`config.mk`:
```
export PLATFORM = asap7
export DESIGN_NAME = mp_subtractor
export DESIGN_NICKNAME = d
export VERILOG_FILES = /design/src/rtl/mp_arith_pkg.sv /design/src/rtl/carry_select_adder_ripple.sv /design/src/rtl/mp_subtractor.sv
export SDC_FILE = /design/constraint.sdc
export NUM_CORES = 2
export LEC_CHECK = 0
export ABC_AREA = 0
export BUFFER_PORTS_ARGS = -buffer_cell BUFx2_ASAP7_75t_R
export CORE_ASPECT_RATIO = 1.25
export CORE_UTILIZATION = 50
export CORNER = BC
export DETAILED_ROUTE_END_ITERATION = 8
export MAX_ROUTING_LAYER = M5
export PLACE_DENSITY = 0.73
export SYNTH_ARGS = -nofsm -noshare
export SYNTH_HDL_FRONTEND = slang
export SYNTH_HIERARCHICAL = 1
export SYNTH_MINIMUM_KEEP_SIZE = 0
export SYNTH_SLANG_ARGS = --single-unit
```
`constraint.sdc`:
```
# times in ps, capacitances in fF
create_clock -name iClk -period 4110 [get_ports iClk]
set_input_delay 205.5 -clock iClk [delete_from_list [all_inputs] [get_ports iClk]]
set_output_delay 205.5 -clock iClk [all_outputs]
set_load 2 [all_outputs]
```
`src/rtl/mp_arith_pkg.sv`:
```
`default_nettype none
// ============================================================================
//  Module      : mp_arith_pkg
//  Description : Shared definitions for the multi-precision arithmetic
//                blocks: FSM state encoding and default width constants.
//  Ports       : none (package)
//  Revision    : 1.0 - initial release
// ============================================================================
package mp_arith_pkg;

   // Sequencer states of the word-serial arithmetic units.
   typedef enum logic [1:0] {
      IDLE      = 2'd0,
      SUB_FIRST = 2'd1,
      SUB_WORDS = 2'd2,
      DONE      = 2'd3
   } mp_state_t;

   // Default operand and word widths.
   localparam int unsigned MP_OPERAND_WIDTH   = 512;
   localparam int unsigned MP_ADDER_WIDTH     = 64;

   // Block size of the carry-select stages inside the word adder.
   localparam int unsigned MP_CSA_BLOCK_WIDTH = 16;

endpackage : mp_arith_pkg
`default_nettype wire

```
`src/rtl/carry_select_adder_ripple.sv`:
```
`default_nettype none
// ============================================================================
//  Module      : carry_select_adder_ripple
//  Description : Combinational WIDTH-bit adder. The word is split into
//                ripple-carry blocks; every block above the lowest computes
//                its sum for both carry-in values and the real carry picks
//                one. Falls back to a plain ripple adder when WIDTH is not a
//                multiple of BLOCK_WIDTH (or fits in a single block).
//  Ports       : iA    - addend A
//                iB    - addend B
//                iCin  - carry-in
//                oSum  - (iA + iB + iCin) mod 2^WIDTH
//                oCout - carry-out of the most significant bit
//  Revision    : 1.0 - initial release
// ============================================================================
module carry_select_adder_ripple
   import mp_arith_pkg::*;
#(
   parameter int unsigned WIDTH       = MP_ADDER_WIDTH,
   parameter int unsigned BLOCK_WIDTH = MP_CSA_BLOCK_WIDTH
) (
   input  logic [WIDTH-1:0] iA,
   input  logic [WIDTH-1:0] iB,
   input  logic             iCin,
   output logic [WIDTH-1:0] oSum,
   output logic             oCout
);

   generate
      if ((WIDTH > BLOCK_WIDTH) && ((WIDTH % BLOCK_WIDTH) == 0)) begin : g_carrySelect
         localparam int unsigned N_BLOCKS = WIDTH / BLOCK_WIDTH;

         logic [N_BLOCKS:0] w_carry;

         assign w_carry[0] = iCin;

         // Lowest block sees the true carry-in directly; no selection needed.
         assign {w_carry[1], oSum[BLOCK_WIDTH-1:0]} =
            {1'b0, iA[BLOCK_WIDTH-1:0]} + {1'b0, iB[BLOCK_WIDTH-1:0]} +
            {{BLOCK_WIDTH{1'b0}}, iCin};

         for (genvar k = 1; k < N_BLOCKS; k++) begin : g_block
            logic [BLOCK_WIDTH:0] w_sum0;
            logic [BLOCK_WIDTH:0] w_sum1;

            assign w_sum0 = {1'b0, iA[k*BLOCK_WIDTH +: BLOCK_WIDTH]} +
                            {1'b0, iB[k*BLOCK_WIDTH +: BLOCK_WIDTH]};
            assign w_sum1 = {1'b0, iA[k*BLOCK_WIDTH +: BLOCK_WIDTH]} +
                            {1'b0, iB[k*BLOCK_WIDTH +: BLOCK_WIDTH]} +
                            {{BLOCK_WIDTH{1'b0}}, 1'b1};

            assign {w_carry[k+1], oSum[k*BLOCK_WIDTH +: BLOCK_WIDTH]} =
               w_carry[k] ? w_sum1 : w_sum0;
         end

         assign oCout = w_carry[N_BLOCKS];
      end else begin : g_ripple
         assign {oCout, oSum} = {1'b0, iA} + {1'b0, iB} + {{WIDTH{1'b0}}, iCin};
      end
   endgenerate

endmodule : carry_select_adder_ripple
`default_nettype wire

```
`src/rtl/mp_subtractor.sv`:
```
`default_nettype none
// ============================================================================
//  Module      : mp_subtractor
//  Description : Word-serial multi-precision unsigned subtractor. Computes
//                A - B as A + ~B + 1, one ADDER_WIDTH word per clock, least
//                significant word first, through a single word adder.
//  Ports       : iClk    - clock, rising edge
//                iRst    - asynchronous active-high reset
//                iStart  - start request, sampled only in IDLE
//                iOpA    - minuend (unsigned)
//                iOpB    - subtrahend (unsigned)
//                oRes    - (A - B) mod 2^OPERAND_WIDTH
//                oBorrow - 1 when A < B
//                oBusy   - high whenever the sequencer is not in IDLE
//                oDone   - one-cycle pulse; oRes/oBorrow valid while high
//  Revision    : 1.0 - initial release
// ============================================================================
module mp_subtractor
   import mp_arith_pkg::*;
#(
   parameter int unsigned OPERAND_WIDTH = MP_OPERAND_WIDTH,
   parameter int unsigned ADDER_WIDTH   = MP_ADDER_WIDTH,
   parameter int unsigned N_ITERATIONS  = OPERAND_WIDTH / ADDER_WIDTH
) (
   input  logic                     iClk,
   input  logic                     iRst,
   input  logic                     iStart,
   input  logic [OPERAND_WIDTH-1:0] iOpA,
   input  logic [OPERAND_WIDTH-1:0] iOpB,
   output logic [OPERAND_WIDTH-1:0] oRes,
   output logic                     oBorrow,
   output logic                     oBusy,
   output logic                     oDone
);

   localparam int unsigned CNT_W = $clog2(N_ITERATIONS) + 1;

   localparam logic [CNT_W-1:0] c_lastWord = CNT_W'(N_ITERATIONS - 1);
   localparam logic [CNT_W-1:0] c_cntOne   = CNT_W'(1);

   mp_state_t                r_state;
   mp_state_t                w_stateNext;
   logic [CNT_W-1:0]         r_cnt;
   logic [OPERAND_WIDTH-1:0] r_opA;
   logic [OPERAND_WIDTH-1:0] r_opB;
   logic [OPERAND_WIDTH-1:0] r_res;
   logic                     r_carry;
   logic                     r_borrow;

   logic                     w_isSub;
   logic                     w_lastWord;
   logic                     w_cin;
   logic [ADDER_WIDTH-1:0]   w_sum;
   logic                     w_cout;
   logic [OPERAND_WIDTH-1:0] w_resNext;

   assign w_isSub    = (r_state == SUB_FIRST) || (r_state == SUB_WORDS);
   // The counter equals the index of the word being processed; in SUB_FIRST
   // it is 0, so a single-word operand is detected as last immediately.
   assign w_lastWord = w_isSub && (r_cnt == c_lastWord);
   // Word 0 gets the +1 of the two's complement; later words chain the carry.
   assign w_cin      = (r_state == SUB_FIRST) ? 1'b1 : r_carry;

   carry_select_adder_ripple #(
      .WIDTH       (ADDER_WIDTH),
      .BLOCK_WIDTH (MP_CSA_BLOCK_WIDTH)
   ) u_adder (
      .iA    (r_opA[ADDER_WIDTH-1:0]),
      .iB    (~r_opB[ADDER_WIDTH-1:0]),
      .iCin  (w_cin),
      .oSum  (w_sum),
      .oCout (w_cout)
   );

   // New sum word enters at the top; after N_ITERATIONS shifts word 0 has
   // reached the bottom of the result register.
   generate
      if (N_ITERATIONS > 1) begin : g_resMulti
         assign w_resNext = {w_sum, r_res[OPERAND_WIDTH-1:ADDER_WIDTH]};
      end else begin : g_resSingle
         assign w_resNext = w_sum;
      end
   endgenerate

   // ------------------------------------------------------------------------
   // State register
   // ------------------------------------------------------------------------
   always_ff @(posedge iClk or posedge iRst) begin
      if (iRst) begin
         r_state <= IDLE;
      end else begin
         r_state <= w_stateNext;
      end
   end

   // ------------------------------------------------------------------------
   // Next-state logic
   // ------------------------------------------------------------------------
   always_comb begin
      w_stateNext = r_state;
      unique case (r_state)
         IDLE: begin
            if (iStart) begin
               w_stateNext = SUB_FIRST;
            end
         end
         SUB_FIRST, SUB_WORDS: begin
            w_stateNext = w_lastWord ? DONE : SUB_WORDS;
         end
         DONE: begin
            w_stateNext = IDLE;
         end
         default: begin
            w_stateNext = IDLE;
         end
      endcase
   end

   // ------------------------------------------------------------------------
   // Datapath registers
   // ------------------------------------------------------------------------
   always_ff @(posedge iClk or posedge iRst) begin
      if (iRst) begin
         r_cnt    <= '0;
         r_opA    <= '0;
         r_opB    <= '0;
         r_res    <= '0;
         r_carry  <= 1'b0;
         r_borrow <= 1'b0;
      end else if ((r_state == IDLE) && iStart) begin
         r_cnt <= '0;
         r_opA <= iOpA;
         r_opB <= iOpB;
      end else if (w_isSub) begin
         r_cnt   <= r_cnt + c_cntOne;
         r_opA   <= r_opA >> ADDER_WIDTH;
         r_opB   <= r_opB >> ADDER_WIDTH;
         r_res   <= w_resNext;
         r_carry <= w_cout;
         // No carry out of A + ~B + 1 means B was larger than A.
         if (w_lastWord) begin
            r_borrow <= ~w_cout;
         end
      end
   end

   assign oRes    = r_res;
   assign oBorrow = r_borrow;
   assign oBusy   = (r_state != IDLE);
   assign oDone   = (r_state == DONE);

endmodule : mp_subtractor
`default_nettype wire

```
* Yosys cells after proc, flatten, opt, wreduce, memory -nomap -nowiden *
Index checks and enable logic that the tools add are counted.

cells by class
  add/sub/neg operators = 9
  equality and inequality tests = 5
  multiplexer cells = 13
  bitwise logic cells = 3
  reduce and logical (&&, ||, !) cells = 9

operators with widths
  kind                     number
  $mux W512                4
  $add A16 B16 Y17         4
  $not A64 Y64             1
  $add A17 B1 Y17 const B  3
  $mux W17                 3
  $add A17 B1 Y17          1
  $mux W4                  2
  $pmux W2 S3              1
  $add A4 B1 Y4 const B    1
  $eq A2 B2 Y1 const B     2
  $eq A4 B3 Y1 const B     1
  $reduce_bool A2 Y1       2
  $reduce_and A3 Y1        1
  $eq A2 B1 Y1 const B     1
  $logic_and A1 B1 Y1      2
  $logic_not A2 Y1         1
  $mux W1                  2
  $mux W2                  1
  $ne A2 B2 Y1 const B     1
  $not A1 Y1               2
  $reduce_and A2 Y1        1
  $reduce_or A2 Y1         1
  $logic_or A1 B1 Y1       1

word-level totals
  register bits = 1544

* Depth between registers and ports, before layout *
  word-level depth = 7
  mapped depth = 20
  gate-level depth less buffers = 19

* Modules after synthesis *
The synthesis kept the hierarchy.

modules (own cells, without submodules)
  module                     instances  cells each  area each (um^2)  sequential area each (um^2)
  mp_subtractor              1          7561        1216.949          585.300
  carry_select_adder_ripple  1          530         64.079            0.000

* Least setup slack after synthesis *
OpenSTA, ideal clock, no wires.

  path kind = reg-to-reg
  start = register r_state[1]
  end = register r_borrow, in the netlist oBorrow
  library setup time = 5.2 ps
  arrival time = 417.0 ps
  required time = 4104.8 ps
  setup slack = 3687.8 ps
  cell stages (with the launch flop) = 21
  clock period less this slack = 422.2 ps
  cell sequence = DFFASRHQNx1 -> BUFx2 -> INVx1 -> OAI21x1 -> FAx1 -> INVx1 -> FAx1 -> INVx1 -> MAJx2 -> OA211x2 -> OA211x2 -> OA21x2 -> OA21x2 -> AND5x2 -> AO31x2 -> AO21x2 -> AND5x1 -> AO21x1 -> INVx1 -> OR5x1 -> OA21x2

on the way
  longest elaborated chain between the ends = 7

ends and longest elaborated chain
  item                      line                             source
  start: declaration        mp_subtractor.sv:41              mp_state_t r_state;
  start signal: assignment  mp_subtractor.sv:92              r_state <= w_stateNext;
  $eq A2 B1 Y1              mp_subtractor.sv:62              assign w_cin = (r_state == SUB_FIRST) ? 1'b1 : r_carry;
  $mux W1                   mp_subtractor.sv:62
  net w_cin                 mp_subtractor.sv:52              logic w_cin;
  $add A17 B1 Y17           carry_select_adder_ripple.sv:39  {1'b0, iA[BLOCK_WIDTH-1:0]} + {1'b0, iB[BLOCK_WIDTH-1:0]} +
  $mux W17 (3 in a row)     carry_select_adder_ripple.sv:53  w_carry[k] ? w_sum1 : w_sum0;
  net w_cout                mp_subtractor.sv:54              logic w_cout;
  $not A1 Y1                mp_subtractor.sv:142             r_borrow <= ~w_cout;
  end signal: assignment    mp_subtractor.sv:142
  end: declaration          mp_subtractor.sv:48              logic r_borrow;

The timed path passes the listed nets, and every way through them passes these cells.
A chain may end at the register's enable or synchronous reset.

* Worst setup path after layout *
  start = input port iStart
  end = register r_opA[217]

on the way
  longest elaborated chain between the ends = 2

ends and longest elaborated chain
  item                                                    line                  source
  start: declaration                                      mp_subtractor.sv:27   input logic iStart,
  $logic_and A1 B1 Y1 *                                   mp_subtractor.sv:130  end else if ((r_state == IDLE) && iStart) begin
  $mux W512 / $reduce_bool A2 Y1 (equally long branches)  --
  end signal: assignment                                  mp_subtractor.sv:132  r_opA <= iOpA;
  end signal: assignment                                  mp_subtractor.sv:136  r_opA <= r_opA >> ADDER_WIDTH;
  end: declaration                                        mp_subtractor.sv:44   logic [OPERAND_WIDTH-1:0] r_opA;

Mark *: on every way between the ends. The rest lies on a longest branch, timed or not.

==> key figures <==
Drt
  • Initial DRC Count: 2195
  • Via-per-instance ratio: 7.257
  • WL per Instance: just over 3 um
  • TritonRoute pass-1 iters: 4
  • DRC: 0
  • Via count: around 83000
  • Post-Route WL: 34720 um
  • Post-route ant nets: 0

Synthesis
  • Yosys warning count: 33
  • Adder-Cell Fraction of Synth Area: 0.5918%
  • Largest family of logic cells by synthesized area: simple AND/OR/NAND/NOR gates
  • Xor/xnor share of the synthesized area: 1.936%
  • Cell count after synthesis: around 8000
  • Syn Area/Cell: 0.1583 um^2
  • Unique masters post-synth: 41
  • Mapped Area: 1281 um^2
  • Register area share after synthesis: 45.69%
  • Simple-Gate Fraction of Synth Area: between 20% and 30%
  • Flops & latches, synth: 1544
  • Compound-cell area share of the yosys netlist: 22.78%

Worst setup path
  • Max stage delay on crit path: 68 ps
  • CP bufs+invs: 6
  • Arrival @ worst endpoint: 764 ps
  • Worst path cell trace: BUFx2 > NAND3x2 > BUFx6f > BUFx3 > BUFx3 > BUFx6f > BUFx6f > AO31x2
  • Critical path endpoint category: flop
  • Top cell by count, worst path: BUFx6f
  • Largest delay share family, worst path: buffers and inverters
  • Setup crit start kind: input port
  • Critical path data required time: 4178 ps
  • Critical path peak fanout: 94
  • Critical path's slowest cell: BUFx3
  • Crit Path Class: input port to flop

Clock network
  • Resize count post-CTS: 0
  • Clock Root Buffer: BUFx16f
  • Hold buffers post-CTS: 0
  • Clock Path Buffers: 3
  • Setup repair bufs after CTS: 0
  • Reg clk slew, reported paths: 19 ps
  • CTS tree: built
  • Clk sink count: 1544
  • Num CTS Buffers: 80
  • Clock Latency Late Sink: 88 ps
  • H-tree depth: 3

Power
  • Switching power: about 1800 uW
  • Power Internal: 2678 uW
  • Power Dens Cells: 3011 nW/um^2
  • Switching Fraction: 40.38%
  • VDD IR max: 1.498 mV
  • Seq pwr share: 29.0%
  • Clk pwr share: 11.6%
  • LEAKAGE: 0.7481 uW
  • Logic pwr share: 59.4%

Die
  • Initial Utilization: around 50%
  • Area of the die: 2770 um^2
  • Chip Height: 58.59 um
  • # rows: about 210
  • IO Count: 1542
  • Core area: 2551 um^2
  • Die Width: 47.27 um

Cells and area
  • Finished Layout Cells: 11390
  • Commonest cells after routing, fill and taps aside: 2253 x NAND2x1, 1549 x BUFx2, 1544 x DFFASRHQNx1, 1544 x TIEHIx1, 1038 x AND2x2
  • Share of cells above drive strength 1: 40.86%
  • Area delta synth->final: 16.50%
  • Number of inserted diodes: 0
  • Commonest non-fill, non-tap cell in the layout: NAND2x1
  • Final #Nets: 11830
  • Final core occ: between 50% and 60%

Timing
  • Final hold vios: 0
  • Slew @ Worst Pin: about 370 ps
  • Fin Hold WS: 43.14 ps
  • # setup viols final: 0
  • Final slew viol count: 135
  • Setup TNS: 0 ps
  • Final WS setup: 3414 ps
  • Tmin final: around 700 ps
  • Fmax: 1438 MHz
  • Max_slew headroom: -14.78%
  • Worst Skew: 12.71 ps
  • RSZ-0062 raised after global routing: false
  • Period utilization: 16.92%

Placement
  • Pre-CTS setup slack: 3376 ps
  • Placed Cells: between 10000 and 15000
  • RD Place Congestion: 0.7022
  • HPWL after DPL: approximately 27000 um
  • Buffers on Ports: between 1500 and 2000

Global route
  • GR Overflow Total: 0
  • First-pass GRT wire length: 48910 um
  • Total GRT Usage: 19.00%
  • Largest net degree at the start of global routing: around 140
  • Vias in the first global route: 75200

Flow run
  • Max_cap viols: 0

Hold path
  • Worst hold-check path type: flop to flop

Status
  • Outcome: finished with violations
  • Failing checks: max-slew violations
[cell families (layout without fill, tap and decap cells)]
logic type / after synthesis / in the layout
AOI/OAI and AO/OA: 1664 / 1664
DFF: 1544 / 1544
adders and majority gates: 55 / 55
xor gates and xnor gates: 154 / 154
other: 1 / 1544
buffers and inverters: 1275 / 2503
and+or+nand+nor: 3398 / 3398
[metal layers]
metal | vias to the layer above | GRT usage, % | routed length, um
M1 | 29800 | - | -
M2 | 46240 | 31.65 | 11270
M3 | 5482 | 27.88 | 15960
M4 | 1097 | 5.663 | 4554
M5 | 0 | 7.280 | 2931
M6 | 0 | - | 0
M7 | - | - | 0
[flip-flops by register name, summed over array words and instances, names as in the netlist]
signal   cells
r_opB      512
r_carry      1
r_state      2
oBorrow      1
r_opA      512
oRes       512
r_cnt        4
[cell usage after synthesis]
library cell | n | area share [%]
DFFASRHQNx1 | 1544 | 46
AO21x2 | 1 | 0.0080
OA22x2 | 2 | 0.023
BUFx4f | 8 | 0.073
AOI21x1 | 9 | 0.082
BUFx6f | 2 | 0.023
AO211x2 | 1 | 0.018
INVx1 | 728 | 2.5
OA21x2 | 466 | 3.7
NAND3x1 | 5 | 0.063
AO22x1 | 130 | 1.3
BUFx3 | 68 | 0.46
AOI22x1 | 1 | 0.011
AND3x1 | 36 | 0.25
INVx2 | 1 | 0.0046
XOR2x1 | 7 | 0.096
BUFx2 | 468 | 2.7
XOR2x2 | 105 | 1.3
OA31x2 | 2 | 0.034
NOR3x1 | 3 | 0.038
AO32x1 | 3 | 0.027
AO221x1 | 8 | 0.091
NAND2x1 | 2253 | 15
OR5x1 | 1 | 0.0091
NOR2x1 | 12 | 0.082
OAI21x1 | 3 | 0.027
OR4x1 | 1 | 0.0080
AND4x1 | 14 | 0.11
AO31x2 | 901 | 16
AND5x2 | 1 | 0.023
AND2x2 | 1038 | 7.1
OR2x2 | 26 | 0.18
XNOR2x2 | 42 | 0.53
OR3x1 | 6 | 0.041
AO21x1 | 111 | 0.76
AOI221x1 | 1 | 0.016
TIEHIx1 | 1 | 0.0034
MAJx2 | 50 | 0.51
AND5x1 | 2 | 0.018
OA211x2 | 25 | 0.23
FAx1 | 5 | 0.080
[power groups by stage]
| stage | clock network [uW] | registers [uW] | logic, uW |
|---|---|---|---|
| 2_1_floorplan | 0 | 1370 | 2260 |
| 3_3_place_gp | 0 | 1310 | 2570 |
| 3_5_place_dp | 0 | 1320 | 2600 |
| 4_1_cts | 522 | 1310 | 2610 |
| 5_1_grt | 538 | 1320 | 2750 |
| 6_report | 520 | 1300 | 2670 |
[worst register-to-register path, stage by stage, from the launching register on]
cell         delay, ps
DFFASRHQNx1         65
NAND3x2             73
BUFx6f              82
BUFx3               83
BUFx3               88
BUFx6f              51
BUFx6f              55
AO31x2             127
[stage by stage]
stage,power [uW],area [um^2]
after floorplan,3629,1349
after global placement,3888,1444
after detailed placement,3920,1444
after CTS,4437,1490
after global routing,4605,1492
final,4493,1492
[path summary, 6_finish.rpt]
path,from,to,cells past startpoint,slack (ps)
max,iStart,r_opA[217]$_DFFE_PP0P_,8,3414
min reg2reg,r_opB[501]$_DFFE_PP0P_,r_opB[437]$_DFFE_PP0P_,2,43
max in group asynchronous,iRst,oRes[431]$_DFFE_PP0P_,6,3562
max reg2reg,r_state[1]$_DFFE_PP0P_,r_opA[217]$_DFFE_PP0P_,7,3471
min,r_opB[501]$_DFFE_PP0P_,r_opB[437]$_DFFE_PP0P_,2,43
min in group asynchronous,iRst,r_opB[68]$_DFFE_PP0P_,2,126
[area by class of cell]
type,count,area [um^2]
Fill cell,12270,1058
Multi-Input combinational cell,5271,622.7
Sequential cell,1544,585.3
Timing Repair Buffer,1627,123.4
Tie cell,1544,67.53
Clock buffer,112,41.26
Inverter,729,31.99
Tap cell,523,15.25
Clock inverter,35,4.928
(Power assumes the default switching activity.)
